[src/rtl/fwd_hazard_if.sv]
// ID-stage request and EX-operand control bundle for the forwarding/hazard unit.
// master = decoder/pipeline side, slave = fwd_hazard_ctrl.
interface fwd_hazard_if #(
    parameter int unsigned REG_W = 5,
    parameter int unsigned CNT_W = 16
);
    logic             id_valid;
    logic [REG_W-1:0] id_rs;
    logic [REG_W-1:0] id_rt;
    logic             id_uses_rs;
    logic             id_uses_rt;
    logic [REG_W-1:0] id_dest;
    logic             id_reg_write;
    logic             id_mem_read;
    logic             flush;
    logic [1:0]       fwd_a;
    logic [1:0]       fwd_b;
    logic             stall;
    logic             ex_valid;
    logic [CNT_W-1:0] stall_count;

    modport master (
        output id_valid, id_rs, id_rt, id_uses_rs, id_uses_rt,
               id_dest, id_reg_write, id_mem_read, flush,
        input  fwd_a, fwd_b, stall, ex_valid, stall_count
    );

    modport slave (
        input  id_valid, id_rs, id_rt, id_uses_rs, id_uses_rt,
               id_dest, id_reg_write, id_mem_read, flush,
        output fwd_a, fwd_b, stall, ex_valid, stall_count
    );
endinterface

[src/rtl/fwd_hazard_ctrl.sv]
// EX-operand forwarding select and load-use stall generation for a 5-stage MIPS pipe.
// Tracks destination state of ID/EX, EX/MEM and MEM/WB in private shadow registers.
module fwd_hazard_ctrl #(
    parameter int unsigned REG_W = 5,
    parameter int unsigned CNT_W = 16
) (
    input  logic         clk,
    input  logic         reset,
    fwd_hazard_if.slave  bus
);

    localparam logic [1:0] SEL_RF  = 2'd0;
    localparam logic [1:0] SEL_WB  = 2'd1;
    localparam logic [1:0] SEL_MEM = 2'd2;

    typedef struct packed {
        logic             valid;
        logic [REG_W-1:0] dest;
        logic             reg_write;
        logic             mem_read;
        logic [REG_W-1:0] rs;
        logic [REG_W-1:0] rt;
        logic             uses_rs;
        logic             uses_rt;
    } ex_entry_t;

    // Back-end entries only ever act as producers, so sources are not kept.
    typedef struct packed {
        logic             valid;
        logic [REG_W-1:0] dest;
        logic             reg_write;
    } wb_entry_t;

    ex_entry_t        idex_q;
    ex_entry_t        idex_d;
    wb_entry_t        exmem_q;
    wb_entry_t        memwb_q;
    logic [CNT_W-1:0] cnt_q;

    logic             load_in_ex_c;
    logic             src_hit_c;
    logic             stall_c;
    logic [1:0]       fwd_a_c;
    logic [1:0]       fwd_b_c;

    function automatic logic produces(input wb_entry_t e, input logic [REG_W-1:0] src);
        return e.valid && e.reg_write && (e.dest != '0) && (e.dest == src);
    endfunction

    function automatic logic [1:0] pick_sel(input logic             ex_valid,
                                            input logic             uses,
                                            input logic [REG_W-1:0] src,
                                            input wb_entry_t        mem,
                                            input wb_entry_t        wb);
        logic [1:0] sel;
        sel = SEL_RF;
        if (ex_valid && uses) begin
            if (produces(mem, src)) begin
                sel = SEL_MEM;
            end else if (produces(wb, src)) begin
                sel = SEL_WB;
            end
        end
        return sel;
    endfunction

    // Load-use detection against the instruction currently sitting in ID/EX.
    always_comb begin
        load_in_ex_c = 1'b0;
        src_hit_c    = 1'b0;
        stall_c      = 1'b0;
        load_in_ex_c = idex_q.valid && idex_q.mem_read && idex_q.reg_write &&
                       (idex_q.dest != '0);
        src_hit_c    = (bus.id_uses_rs && (bus.id_rs == idex_q.dest)) ||
                       (bus.id_uses_rt && (bus.id_rt == idex_q.dest));
        stall_c      = bus.id_valid && !bus.flush && load_in_ex_c && src_hit_c;
    end

    // Youngest producer wins: EX/MEM is checked before MEM/WB.
    always_comb begin
        fwd_a_c = SEL_RF;
        fwd_b_c = SEL_RF;
        fwd_a_c = pick_sel(idex_q.valid, idex_q.uses_rs, idex_q.rs, exmem_q, memwb_q);
        fwd_b_c = pick_sel(idex_q.valid, idex_q.uses_rt, idex_q.rt, exmem_q, memwb_q);
    end

    // Next ID/EX content: a bubble unless a real, unsquashed, unstalled instruction.
    always_comb begin
        idex_d = '0;
        if (bus.id_valid && !bus.flush && !stall_c) begin
            idex_d.valid     = 1'b1;
            idex_d.dest      = bus.id_dest;
            idex_d.reg_write = bus.id_reg_write;
            idex_d.mem_read  = bus.id_mem_read;
            idex_d.rs        = bus.id_rs;
            idex_d.rt        = bus.id_rt;
            idex_d.uses_rs   = bus.id_uses_rs;
            idex_d.uses_rt   = bus.id_uses_rt;
        end
    end

    always_ff @(posedge clk) begin
        if (reset) begin
            idex_q  <= '0;
            exmem_q <= '0;
            memwb_q <= '0;
            cnt_q   <= '0;
        end else begin
            memwb_q           <= exmem_q;
            exmem_q.valid     <= idex_q.valid;
            exmem_q.dest      <= idex_q.dest;
            exmem_q.reg_write <= idex_q.reg_write;
            idex_q            <= idex_d;
            if (stall_c && (cnt_q != '1)) begin
                cnt_q <= cnt_q + CNT_W'(1);
            end
        end
    end

    assign bus.fwd_a       = fwd_a_c;
    assign bus.fwd_b       = fwd_b_c;
    assign bus.stall       = stall_c;
    assign bus.ex_valid    = idex_q.valid;
    assign bus.stall_count = cnt_q;

endmodule

[src/flat_wrapper.sv]
// flat-port wrapper written by rule: the top's interface ports become plain ports
module fwd_hazard_ctrl_flat 
#(
    parameter int unsigned REG_W = 5,
    parameter int unsigned CNT_W = 16
)
  (clk, reset, bus_id_valid, bus_id_rs, bus_id_rt, bus_id_uses_rs, bus_id_uses_rt, bus_id_dest, bus_id_reg_write, bus_id_mem_read, bus_flush, bus_fwd_a, bus_fwd_b, bus_stall, bus_ex_valid, bus_stall_count);
  fwd_hazard_if #(.REG_W(REG_W), .CNT_W(CNT_W)) bus_i ();
  input  logic clk;
  input  logic reset;
  input wire logic [$bits(bus_i.id_valid)-1:0] bus_id_valid;
  input wire logic [$bits(bus_i.id_rs)-1:0] bus_id_rs;
  input wire logic [$bits(bus_i.id_rt)-1:0] bus_id_rt;
  input wire logic [$bits(bus_i.id_uses_rs)-1:0] bus_id_uses_rs;
  input wire logic [$bits(bus_i.id_uses_rt)-1:0] bus_id_uses_rt;
  input wire logic [$bits(bus_i.id_dest)-1:0] bus_id_dest;
  input wire logic [$bits(bus_i.id_reg_write)-1:0] bus_id_reg_write;
  input wire logic [$bits(bus_i.id_mem_read)-1:0] bus_id_mem_read;
  input wire logic [$bits(bus_i.flush)-1:0] bus_flush;
  output wire logic [$bits(bus_i.fwd_a)-1:0] bus_fwd_a;
  output wire logic [$bits(bus_i.fwd_b)-1:0] bus_fwd_b;
  output wire logic [$bits(bus_i.stall)-1:0] bus_stall;
  output wire logic [$bits(bus_i.ex_valid)-1:0] bus_ex_valid;
  output wire logic [$bits(bus_i.stall_count)-1:0] bus_stall_count;
  assign bus_i.id_valid = bus_id_valid;
  assign bus_i.id_rs = bus_id_rs;
  assign bus_i.id_rt = bus_id_rt;
  assign bus_i.id_uses_rs = bus_id_uses_rs;
  assign bus_i.id_uses_rt = bus_id_uses_rt;
  assign bus_i.id_dest = bus_id_dest;
  assign bus_i.id_reg_write = bus_id_reg_write;
  assign bus_i.id_mem_read = bus_id_mem_read;
  assign bus_i.flush = bus_flush;
  assign bus_fwd_a = bus_i.fwd_a;
  assign bus_fwd_b = bus_i.fwd_b;
  assign bus_stall = bus_i.stall;
  assign bus_ex_valid = bus_i.ex_valid;
  assign bus_stall_count = bus_i.stall_count;
  fwd_hazard_ctrl #(.REG_W(REG_W), .CNT_W(CNT_W)) u_core (.clk(clk), .reset(reset), .bus(bus_i));
endmodule
[config.mk]
export PLATFORM = ihp-sg13g2
export DESIGN_NAME = fwd_hazard_ctrl_flat
export DESIGN_NICKNAME = d
export VERILOG_FILES = /design/src/rtl/fwd_hazard_if.sv /design/src/rtl/fwd_hazard_ctrl.sv /design/src/flat_wrapper.sv
export SDC_FILE = /design/constraint.sdc
export NUM_CORES = 1
export LEC_CHECK = 0
export BUFFER_PORTS_ARGS = -buffer_cell sg13g2_buf_2
export CORE_UTILIZATION = 56
export CTS_BUF_LIST = sg13g2_buf_4 sg13g2_buf_8 sg13g2_buf_16
export DETAILED_ROUTE_END_ITERATION = 16
export GPL_ROUTABILITY_DRIVEN = 0
export PLACE_DENSITY_LB_ADDON = 0.25
export SYNTH_ARGS = -nofsm -noshare
export SYNTH_HDL_FRONTEND = slang
export SYNTH_SLANG_ARGS = --single-unit
[constraint.sdc]
create_clock -name clk -period 1.66 [get_ports clk]
set_input_delay 0.166 -clock clk [delete_from_list [all_inputs] [get_ports clk]]
set_output_delay 0.166 -clock clk [all_outputs]
set_load 0.01 [all_outputs]
==> summary.md, run 1 <==
| Metric | Value |
|---|---|
| Outcome | complete, no violations |
| Max-slew headroom at the worst pin | a little under nine tenths |
| Number of synthesized register bits | 50 |
| Highest Clock Rate | 696 MHz |
| Final HPWL DP | 5.91 mm |
| Min-delay worst type | in2reg |
| Post-synthesis xor/xnor area fraction | 9.60% |
| Area contributors post-synth | dfrbpq_1, xor2_1, nor2_1 |
| Die X | 125 um |
| Routed via count | 1866 |
| Compound-Gate Fraction of Synth Area | under 10% |
| Final TNS setup | 0 ns |
| CP Capture Type | register |
| Worst Max-Slew Pin Slew | about 0.36 ns |
| MaxCap Viol Count | 0 |
| Largest net degree at the start of global routing | 9 |
| Final wirelength | between 7 and 8 mm |
| R2R setup slack | around 0.22 ns |
| Tot Pwr | 2.21 mW |
| Mux contribution to synthesized area | between 4 and 5% |
| Fill cells | 377 |
| Unrepaired setup endpoints after global routing | false |
| Critical path required time | ~1.8 ns |
| Crit Reg-Reg Startpoint | u_core.idex_q[14]$_SDFF_PP0_ |
| Max-fanout violation count | 0 |
| Register area share after synthesis | a little over half |
| Mean Syn Cell Area | roughly 17 um^2 |
| GRT overflow | 0 |
| Clk_skew | 0.00420 ns |
| DR iter-0 viols | 90 |
| Startpoint class of the critical path | register |
| Final hold violation count | 0 |
| CTS root buffer | buf_4 |
| Area grow syn2layout | 20.5% |
| Clock period minus worst slack | 1.44 ns |
| Proportion of layout cells with a drive suffix above 1 | 14.7% |
| Final max-slew violation count | 0 |
| Die Footprint | 0.0156 mm^2 |
| Global-route wire length before repair | between 10 and 15 mm |
| Core area | 0.00776 mm^2 |
| IO Pins | 45 |
| Mapped Cells | 262 |
| Number of remaining DRC errors | 0 |
| Post_cts resized | 0 |
| RR Endpoint | u_core.idex_q[8]$_SDFF_PP0_ |
| Simple-Gate Fraction of Synth Area | 24.6% |
| Clk buf depth | 2 |
| # port buffers | 44 |
| Crit path from | u_core.idex_q[14]$_SDFF_PP0_ |
| Num Clock Sinks | 50 |
| Yosys top cell by area | dfrbpq_1 |
| Max VDD drop | 4090 uV |
| Reg2Reg Depth | 6 |
| WL/cell | 19.3 um |
| Total CTS buffers | 9 |
| Fin nets | just under 400 |
| Crit path to | u_core.idex_q[8]$_SDFF_PP0_ |
| CP Class | reg2reg |
| Total GRT Usage | 6.69% |
| Tap cells | 0 |
| Clk slew on worst S/H paths | roughly 0.05 ns |
| Post-synth top area share | 54.0% |
| Critical Path Fanout Max | 8 |
| Vias/cell | 5.00 |
| Leakage | 167 nW |
| Netlist Area Pre-Place | between 0.004 and 0.005 mm^2 |
| TritonCTS clock tree | done |
| Antenna Violating Nets Remaining | 0 |
| Vias in the first global route | 1971 |
| H-tree levels | 3 |
| Top_reg_cell synth | dfrbpq_1 |
| Post-CTS Setup Bufs | 0 |
| Synth cell types | 27 |
| Placement row count | 23 |
| Pwr dens | 404 mW/mm^2 |
| Arrival time at the worst endpoint | 1.55 ns |
| CTS Hold Bufs | 0 |
| Initial Utilization | 58.5% |
| Worst-skew pair later-pin latency | 0.23 ns |
| Final setup vio count | 0 |
| N_diodes | 0 |
| Yosys warns | 1 |
| Main combinational cell family by area after synthesis | simple AND/OR/NAND/NOR gates |
| Die Ht | between 100 and 150 um |
| Period Utilization, post-route | about 87% |
| Initial antenna violation count | 0 |
| Drt pass-1 iters | 4 |
[state kept, by name (all words and copies together), names as in the netlist]
| name | cells |
|---|---|
| u_core.idex_q | 19 |
| u_core.bus.ex_valid | 1 |
| u_core.exmem_q | 7 |
| u_core.bus.stall_count | 16 |
| u_core.memwb_q | 7 |
[metrics by stage]
stage	setup slack [ns]	util, %	cells	cell area [um^2]	hold slack [ns]
floorplan	0.438	-	311	4890	0.250
global placement	0.252	68.3	358	5310	0.262
detailed placement	0.183	68.3	358	5310	0.266
CTS	0.167	70.5	373	5470	0.0692
global route	0.0485	70.5	373	5470	0.0540
finish	0.223	70.5	373	5470	0.0764
[kinds of logic after synthesis]
group,count (synthesis)
AOI/OAI and AO/OA,11
xor gates and xnor gates,30
buffers and inverters,36
DFF,50
muxes,11
other,1
and+or+nand+nor,123
[cell type report]
type                       instances  area, um^2  share of cell area, %
clock inverter                     6        32.7                  0.597
multi-input combinational        175        1860                   34.0
clock buffer                       9         131                   2.39
sequential                        50        2450                   44.8
inverter                          26         142                   2.59
tie                               50         363                   6.64
timing repair buffer              57         494                   9.02
[cells in the final DEF (no fill, tap or decap), types with 8 or more instances in the layout]
| master | instances |
|---|---|
| buf_4 | 9 |
| nor3_1 | 8 |
| nor2b_1 | 22 |
| xor2_1 | 22 |
| buf_1 | 13 |
| tiehi | 50 |
| xnor2_1 | 8 |
| buf_2 | 44 |
| nor2_1 | 39 |
| inv_1 | 32 |
| nand4_1 | 8 |
| nand3_1 | 11 |
| nor4_1 | 17 |
| mux2_1 | 10 |
| dfrbpq_1 | 50 |
[synthesized netlist by cell type (5+ instances only)]
cell type	n
mux2_1	10
nor2_1	39
xor2_1	22
nand2_1	5
dfrbpq_1	50
buf_1	8
o21ai_1	5
nand3_1	11
nand4_1	8
nor3_1	8
nor2b_1	22
inv_1	26
nor4_1	17
xnor2_1	8
[report_power, final]
part | switching, mW | internal [mW] | total (mW)
registers | 0.00994 | 1.64 | 1.65
logic | 0.0547 | 0.0414 | 0.0961
clock network | 0.250 | 0.210 | 0.460
[metal layers]
layer / track usage (%) / wire [um] / up-vias / part of all wire [%]
Metal5: 0 / 0 / - / 0
Metal4: 0.367 / 145 / 0 / 2.0
Metal3: 10.0 / 2970 / 19 / 41
Metal2: 17.4 / 4100 / 771 / 57
Metal1: - / - / 1076 / -
[worst max-delay path, stage by stage, from the launching register on]
cell and delay [ns]:
dfrbpq_1 0.23, xor2_1 0.13, nor4_1 0.17, a22oi_1 0.16
o21ai_1 0.34, buf_1 0.22, nor2_1 0.07
[worst min-delay path by stage]
| stage | startpoint | end | depth (start not counted) |
|---|---|---|---|
| 2_1_floorplan | bus_id_rs[3] | u_core.idex_q[10]$_SDFF_PP0_ | 2 |
| 3_3_place_gp | u_core.exmem_q[6]$_SDFF_PP0_ | u_core.memwb_q[6]$_SDFF_PP0_ | 1 |
| 3_5_place_dp | u_core.idex_q[13]$_SDFF_PP0_ | u_core.exmem_q[0]$_SDFF_PP0_ | 1 |
| 4_1_cts | bus_id_dest[2] | u_core.idex_q[16]$_SDFF_PP0_ | 3 |
| 5_1_grt | bus_id_dest[2] | u_core.idex_q[16]$_SDFF_PP0_ | 3 |
| 6_report | bus_id_dest[2] | u_core.idex_q[16]$_SDFF_PP0_ | 3 |
No activity file was read; power rests on OpenSTA's default activity.
==> run 2: changes to the inputs <==
--- a/config.mk
+++ b/config.mk
@@ -6,11 +6,12 @@
 export NUM_CORES = 1
 export LEC_CHECK = 0
 export BUFFER_PORTS_ARGS = -buffer_cell sg13g2_buf_2
-export CORE_UTILIZATION = 56
-export CTS_BUF_LIST = sg13g2_buf_4 sg13g2_buf_8 sg13g2_buf_16
+export CORE_UTILIZATION = 52
+export CTS_BUF_LIST = sg13g2_buf_4 sg13g2_buf_8
 export DETAILED_ROUTE_END_ITERATION = 16
 export GPL_ROUTABILITY_DRIVEN = 0
 export PLACE_DENSITY_LB_ADDON = 0.25
+export SLEW_MARGIN = 20
 export SYNTH_ARGS = -nofsm -noshare
 export SYNTH_HDL_FRONTEND = slang
 export SYNTH_SLANG_ARGS = --single-unit
==> constraint.sdc (replaced) <==
create_clock -name clk -period 1.23 [get_ports clk]
set_input_delay 0.123 -clock clk [delete_from_list [all_inputs] [get_ports clk]]
set_output_delay 0.123 -clock clk [all_outputs]
set_load 0.01 [all_outputs]
==> run 2 against run 1 <==
Net effect:
- total power is 39% higher
- clock skew about the same
- clock power increased by 39%
- critical endpoint is now bus_fwd_a[1]
- the run now ends with negative setup slack unresolved
- highest routed layer unchanged
- final area rose by 17%
- sequential power up 35%
- register-to-register slack worse by 0.22 ns
- core utilization increased by 5.4 points
==> summary.md, run 2 (synthesis results as in run 1) <==
| Metric | Value |
|---|---|
| Highest Clock Rate | 793 MHz |
| Total GRT Usage | 6.72% |
| Failing checks | negative setup slack |
| Tap cells | 0 |
| # port buffers | 44 |
| Largest net degree at the start of global routing | 9 |
| Worst-skew pair later-pin latency | 0.23 ns |
| Leakage | 169 nW |
| Proportion of layout cells with a drive suffix above 1 | 32.3% |
| GRT overflow | 0 |
| Worst Max-Slew Pin Slew | 0.244 ns |
| WL/cell | 20.0 um |
| Max VDD drop | 4940 uV |
| Number of remaining DRC errors | 0 |
| Largest register by flop count | u_core.idex_q |
| Crit path from | u_core.exmem_q[1]$_SDFF_PP0_ |
| Outcome | finished with violations |
| Global-route wire length before repair | 12.2 mm |
| CTS Hold Bufs | 0 |
| Commonest non-fill, non-tap cell in the layout | buf_2 |
| Pwr dens | approximately 480 mW/mm^2 |
| Period Utilization, post-route | 103% |
| Clk slew on worst S/H paths | 0.05 ns |
| CP Capture Type | output port |
| Final hold violation count | 0 |
| MaxCap Viol Count | 0 |
| Max-slew headroom at the worst pin | 90.3% |
| Most frequent cells in the layout | buf_2, tiehi, buf_1 |
| Critical Path Fanout Max | 3 |
| DR iter-0 viols | 96 |
| TritonCTS clock tree | done |
| Crit Reg-Reg Startpoint | u_core.bus.stall_count[2]$_SDFFE_PP0P_ |
| Vias in the first global route | 2093 |
| Drt pass-1 iters | 4 |
| IO Pins | 45 |
| Final setup vio count | 1 |
| Min-delay worst type | in2reg |
| Die Footprint | 0.0165 mm^2 |
| Final WS setup | -0.0310 ns |
| CTS root buffer | buf_4 |
| Core area | between 0.008 and 0.009 mm^2 |
| Unrepaired setup endpoints after global routing | true |
| Worst Min Path Start | bus_id_mem_read |
| Layout Utilization | 75.9% |
| Total CTS buffers | 9 |
| Arrival time at the worst endpoint | 1.14 ns |
| Num Clock Sinks | 50 |
| Area grow syn2layout | 41.2% |
| Clock period minus worst slack | ~1.3 ns |
| Antenna Violating Nets Remaining | 0 |
| CP Class | reg2out |
| Initial antenna violation count | 0 |
| Die Ht | 128 um |
| Vias/cell | 4.95 |
| R2R setup slack | 0 ns |
| H-tree levels | 3 |
| Fin nets | roughly 440 |
| Max-fanout violation count | 0 |
| Final wirelength | 8.35 mm |
| Place WS | -0.111 ns |
| Initial Utilization | 53.7% |
| Critical path required time | 1.11 ns |
| Startpoint class of the critical path | register |
| Final max-slew violation count | 0 |
| Routed via count | 2070 |
| Max reg flops | 19 |
| Placement row count | 24 |
| Clk_skew | 0.00426 ns |
| Clk buf depth | 2 |
| N_diodes | 0 |
| Die X | 128 um |
| Final HPWL DP | 6.08 mm |
-- run 2: worst paths after layout --
path | end | cells after the start
max | bus_fwd_a[1] | 6
min reg2reg | u_core.exmem_q[0]$_SDFF_PP0_ | 1
min | u_core.idex_q[12]$_SDFF_PP0_ | 3
max reg2reg | u_core.bus.stall_count[13]$_SDFFE_PP0P_ | 7
-- run 2: power breakdown --
| group | switching [mW] | total (mW) | internal, mW |
|---|---|---|---|
| combinational | 0.0967 | 0.189 | 0.0920 |
| sequential | 0.0115 | 2.23 | 2.22 |
| clock | 0.355 | 0.639 | 0.284 |
| total | 0.463 | 3.06 | 2.60 |
-- run 2: per-layer routing --
metal	track usage, %	wire length [um]	vias up
Metal2	16.9	4900	883
Metal3	10.7	3360	19
Metal5	0	0	-
Metal1	-	-	1168
Metal4	0	93	0
-- run 2: worst max-delay path: stages (launching register included) --
cell      delay [ns]
dfrbpq_2        0.21
buf_2           0.09
xnor2_1         0.09
nand3_1         0.12
nor4_2          0.16
and3_1          0.16
buf_2           0.08
-- run 2: metrics by stage --
stage	power (mW)	instance area, um^2	hold WS [ns]	instances	setup TNS [ns]
after floorplan	2.34	4890	0.207	311	0
after global placement	2.40	5580	0.266	388	-0.0123
after detailed placement	2.40	5580	0.267	388	-0.982
after CTS	3.04	5950	0.0244	407	-0.0271
after global routing	3.16	6410	0.0149	418	-1.04
final	3.06	6410	0.0421	418	-0.0310
-- run 2: cell type report --
cell class,instances,area [um^2]
fill,362,2040
multi-input combinational,175,2150
clock buffer,9,131
inverter,26,147
clock inverter,6,32.7
sequential,50,2480
timing repair buffer,102,1110
tie,50,363
-- run 2: timing repair --
item                       CTS  global route
pin swaps                   14            27
resized for setup           22            61
setup endpoints to repair   31            39
setup buffers                4            11
==> run 3: changes to the inputs <==
--- a/config.mk
+++ b/config.mk
@@ -6,8 +6,11 @@
 export NUM_CORES = 1
 export LEC_CHECK = 0
 export BUFFER_PORTS_ARGS = -buffer_cell sg13g2_buf_2
-export CORE_UTILIZATION = 52
+export CELL_PAD_IN_SITES_DETAIL_PLACEMENT = 1
+export CELL_PAD_IN_SITES_GLOBAL_PLACEMENT = 1
+export CORE_UTILIZATION = 42
 export CTS_BUF_LIST = sg13g2_buf_4 sg13g2_buf_8
+export CTS_CLUSTER_SIZE = 6
 export DETAILED_ROUTE_END_ITERATION = 16
 export GPL_ROUTABILITY_DRIVEN = 0
 export PLACE_DENSITY_LB_ADDON = 0.25
==> run 3 against run 2 <==
Net effect:
- the run still ends with negative setup slack unresolved
- final area is 0.25% higher
- global-route usage hardly changed
- count of clock-buffer cells in the layout stayed put
- sequential share of layout area barely moved
- via count increased by 4.7%
- die area is 17% higher
- hold slack lost 0.0077 ns
- critical path type is now reg2reg
- largest power group unchanged
==> summary.md, run 3 (synthesis results as in run 1) <==
| Metric | Value |
|---|---|
| Outcome | finished with violations |
| Failing checks | negative setup slack |
| Fin nets | 443 |
| Max-fanout violation count | 0 |
| Tap cells | 0 |
| Critical Path Fanout Max | 8 |
| Multi-input logic area | 0.00215 mm^2 |
| Place WS | -0.0847 ns |
| Largest net degree at the start of global routing | 9 |
| Clk slew on worst S/H paths | 0.05 ns |
| Slowest stage delay, CP | 0.22 ns |
| Critical path required time | 1.35 ns |
| FF+latch area | between 0.002 and 0.0025 mm^2 |
| Crit path from | u_core.idex_q[16]$_SDFF_PP0_ |
| Total CTS buffers | 9 |
| Final HPWL DP | slightly below 7 mm |
| Die X | about 140 um |
| GRT overflow | 0 |
| Max reg flops | 19 |
| R2R setup slack | -0.04 ns |
| Worst Max-Slew Pin Slew | 0.244 ns |
| CP Capture Type | register |
| DR iter-0 viols | 149 |
| Arrival time at the worst endpoint | 1.39 ns |
| Fill cells | 718 |
| Vias in the first global route | 2344 |
| Pwr dens | between 400 and 500 mW/mm^2 |
| Highest Clock Rate | 787 MHz |
| Total GRT Usage | under 10% |
| Clk_skew | 0.00600 ns |
| Antenna Violating Nets Remaining | 0 |
| Proportion of layout cells with a drive suffix above 1 | 32.8% |
| Crit path to | u_core.bus.stall_count[14]$_SDFFE_PP0P_ |
| Routed via count | 2168 |
| TritonCTS clock tree | done |
| Core area | roughly 0.011 mm^2 |
| Final wirelength | 9.87 mm |
| Final max-slew violation count | 0 |
| Slowest CP cell | dfrbpq_1 |
| Unrepaired setup endpoints after global routing | true |
| Number of remaining DRC errors | 0 |
| Uppermost routed layer | Metal4 |
| Max VDD drop | 7800 uV |
| CTS root buffer | buf_4 |
| Initial antenna violation count | 0 |
| Layout Utilization | about three fifths |
| Drt pass-1 iters | 4 |
| Global-route wire length before repair | roughly 15 mm |
| # port buffers | 44 |
| Area after DPL | roughly 0.0056 mm^2 |
| Design Area, Final | about 0.0064 mm^2 |
| MaxCap Viol Count | 0 |
| Clk buf depth | 2 |
| Leakage | approximately 250 nW |
| N_diodes | 0 |
| WL Metal4 | 198 um |
| H-tree levels | 3 |
| Worst-skew pair later-pin latency | 0.24 ns |
| Metal2 wire length | 5.97 mm |
| CP Cell Sequence | xor2_1 -> nor4_1 -> a22oi_1 -> buf_2 -> buf_8 -> nor3_2 -> mux2_2 |
| Die Footprint | 0.0193 mm^2 |
| CP Class | reg2reg |
| Placement row count | 27 |
| Num Clock Sinks | 50 |
| Clock period minus worst slack | 1.27 ns |
| Die Ht | 139 um |
| Startpoint class of the critical path | register |
| CTS Hold Bufs | 0 |
| Most frequent cells in the layout | buf_2, tiehi, buf_1 |
| Tot Pwr | around 3 mW |
| Largest register by flop count | u_core.idex_q |
| Vias/cell | 5.11 |
| Final setup vio count | 28 |
| Reg2Reg Depth | 7 |
| Area grow syn2layout | 41.6% |
| RR Endpoint | u_core.bus.stall_count[14]$_SDFFE_PP0P_ |
| Min-delay worst type | in2reg |
| Period Utilization, post-route | 103% |
| Max-slew headroom at the worst pin | 90.3% |
| Crit Reg-Reg Startpoint | u_core.idex_q[16]$_SDFF_PP0_ |
| Final hold violation count | 0 |
| Metal3 routed WL | 3.70 mm |
| WL/cell | approximately 23 um |
| Min Hold Slack | 0.0344 ns |
| IO Pins | 45 |
| Initial Utilization | 42.9% |
| Final WS setup | -0.0400 ns |
-- run 3: cell count changes in the layout (fill, tap and decap cells not counted), sizes merged --
cell | previous run | this run
buf | 111 | 117
-- run 3: layer usage --
metal   vias up  track usage [%]
Metal5        -                0
Metal4        0                0
Metal3       41             9.59
Metal2      952             18.3
Metal1     1175                -
-- run 3: layout make-up --
| class | count | area share, % |
|---|---|---|
| clock buffer | 9 | 2.03 |
| clock inverter | 6 | 0.508 |
| inverter | 26 | 2.29 |
| multi-input combinational | 175 | 33.4 |
| sequential | 50 | 38.7 |
| tie | 50 | 5.65 |
| timing repair buffer | 108 | 17.4 |
-- run 3: how the worst min path moves through the flow --
| stage | end | slack [ns] | startpoint | depth (start not counted) |
|---|---|---|---|---|
| final | u_core.idex_q[14]$_SDFF_PP0_ | 0.03 | bus_id_dest[0] | 3 |
| after global placement | u_core.memwb_q[6]$_SDFF_PP0_ | 0.26 | u_core.exmem_q[6]$_SDFF_PP0_ | 1 |
| after global routing | u_core.idex_q[12]$_SDFF_PP0_ | 0.01 | bus_id_mem_read | 3 |
| after floorplan | u_core.idex_q[10]$_SDFF_PP0_ | 0.21 | bus_id_rs[3] | 2 |
| after detailed placement | u_core.memwb_q[6]$_SDFF_PP0_ | 0.27 | u_core.exmem_q[6]$_SDFF_PP0_ | 1 |
| after CTS | u_core.idex_q[12]$_SDFF_PP0_ | 0.02 | bus_id_mem_read | 3 |
-- run 3: report_power, final --
group / total, mW / internal, mW / switching, mW
clock: 0.658 / 0.285 / 0.374
sequential: 2.24 / 2.22 / 0.0125
combinational: 0.187 / 0.0866 / 0.101
-- run 3: worst max-delay path, delay by kind of cell, from the launching register on --
family	cells	cell delay, ns
AND/OR/NAND/NOR	2	0.27
AO/OA/AOI/OAI	1	0.15
flip-flops	1	0.22
multiplexers	1	0.20
buffers and inverters	2	0.21
XOR/XNOR	1	0.12
-- run 3: timing repair --
action | in CTS | in global routing
endpoints found under the setup margin | 40 | 41
setup buffers | 7 | 15
resized for setup | 37 | 50
pin swaps | 13 | 30
-- run 3: through the flow --
stage | TNS, ns | std cells
2_1_floorplan | 0 | 311
4_1_cts | -0.589 | 409
3_5_place_dp | -1.24 | 387
6_report | -0.336 | 424
5_1_grt | -2.74 | 424
3_3_place_gp | -0.814 | 387
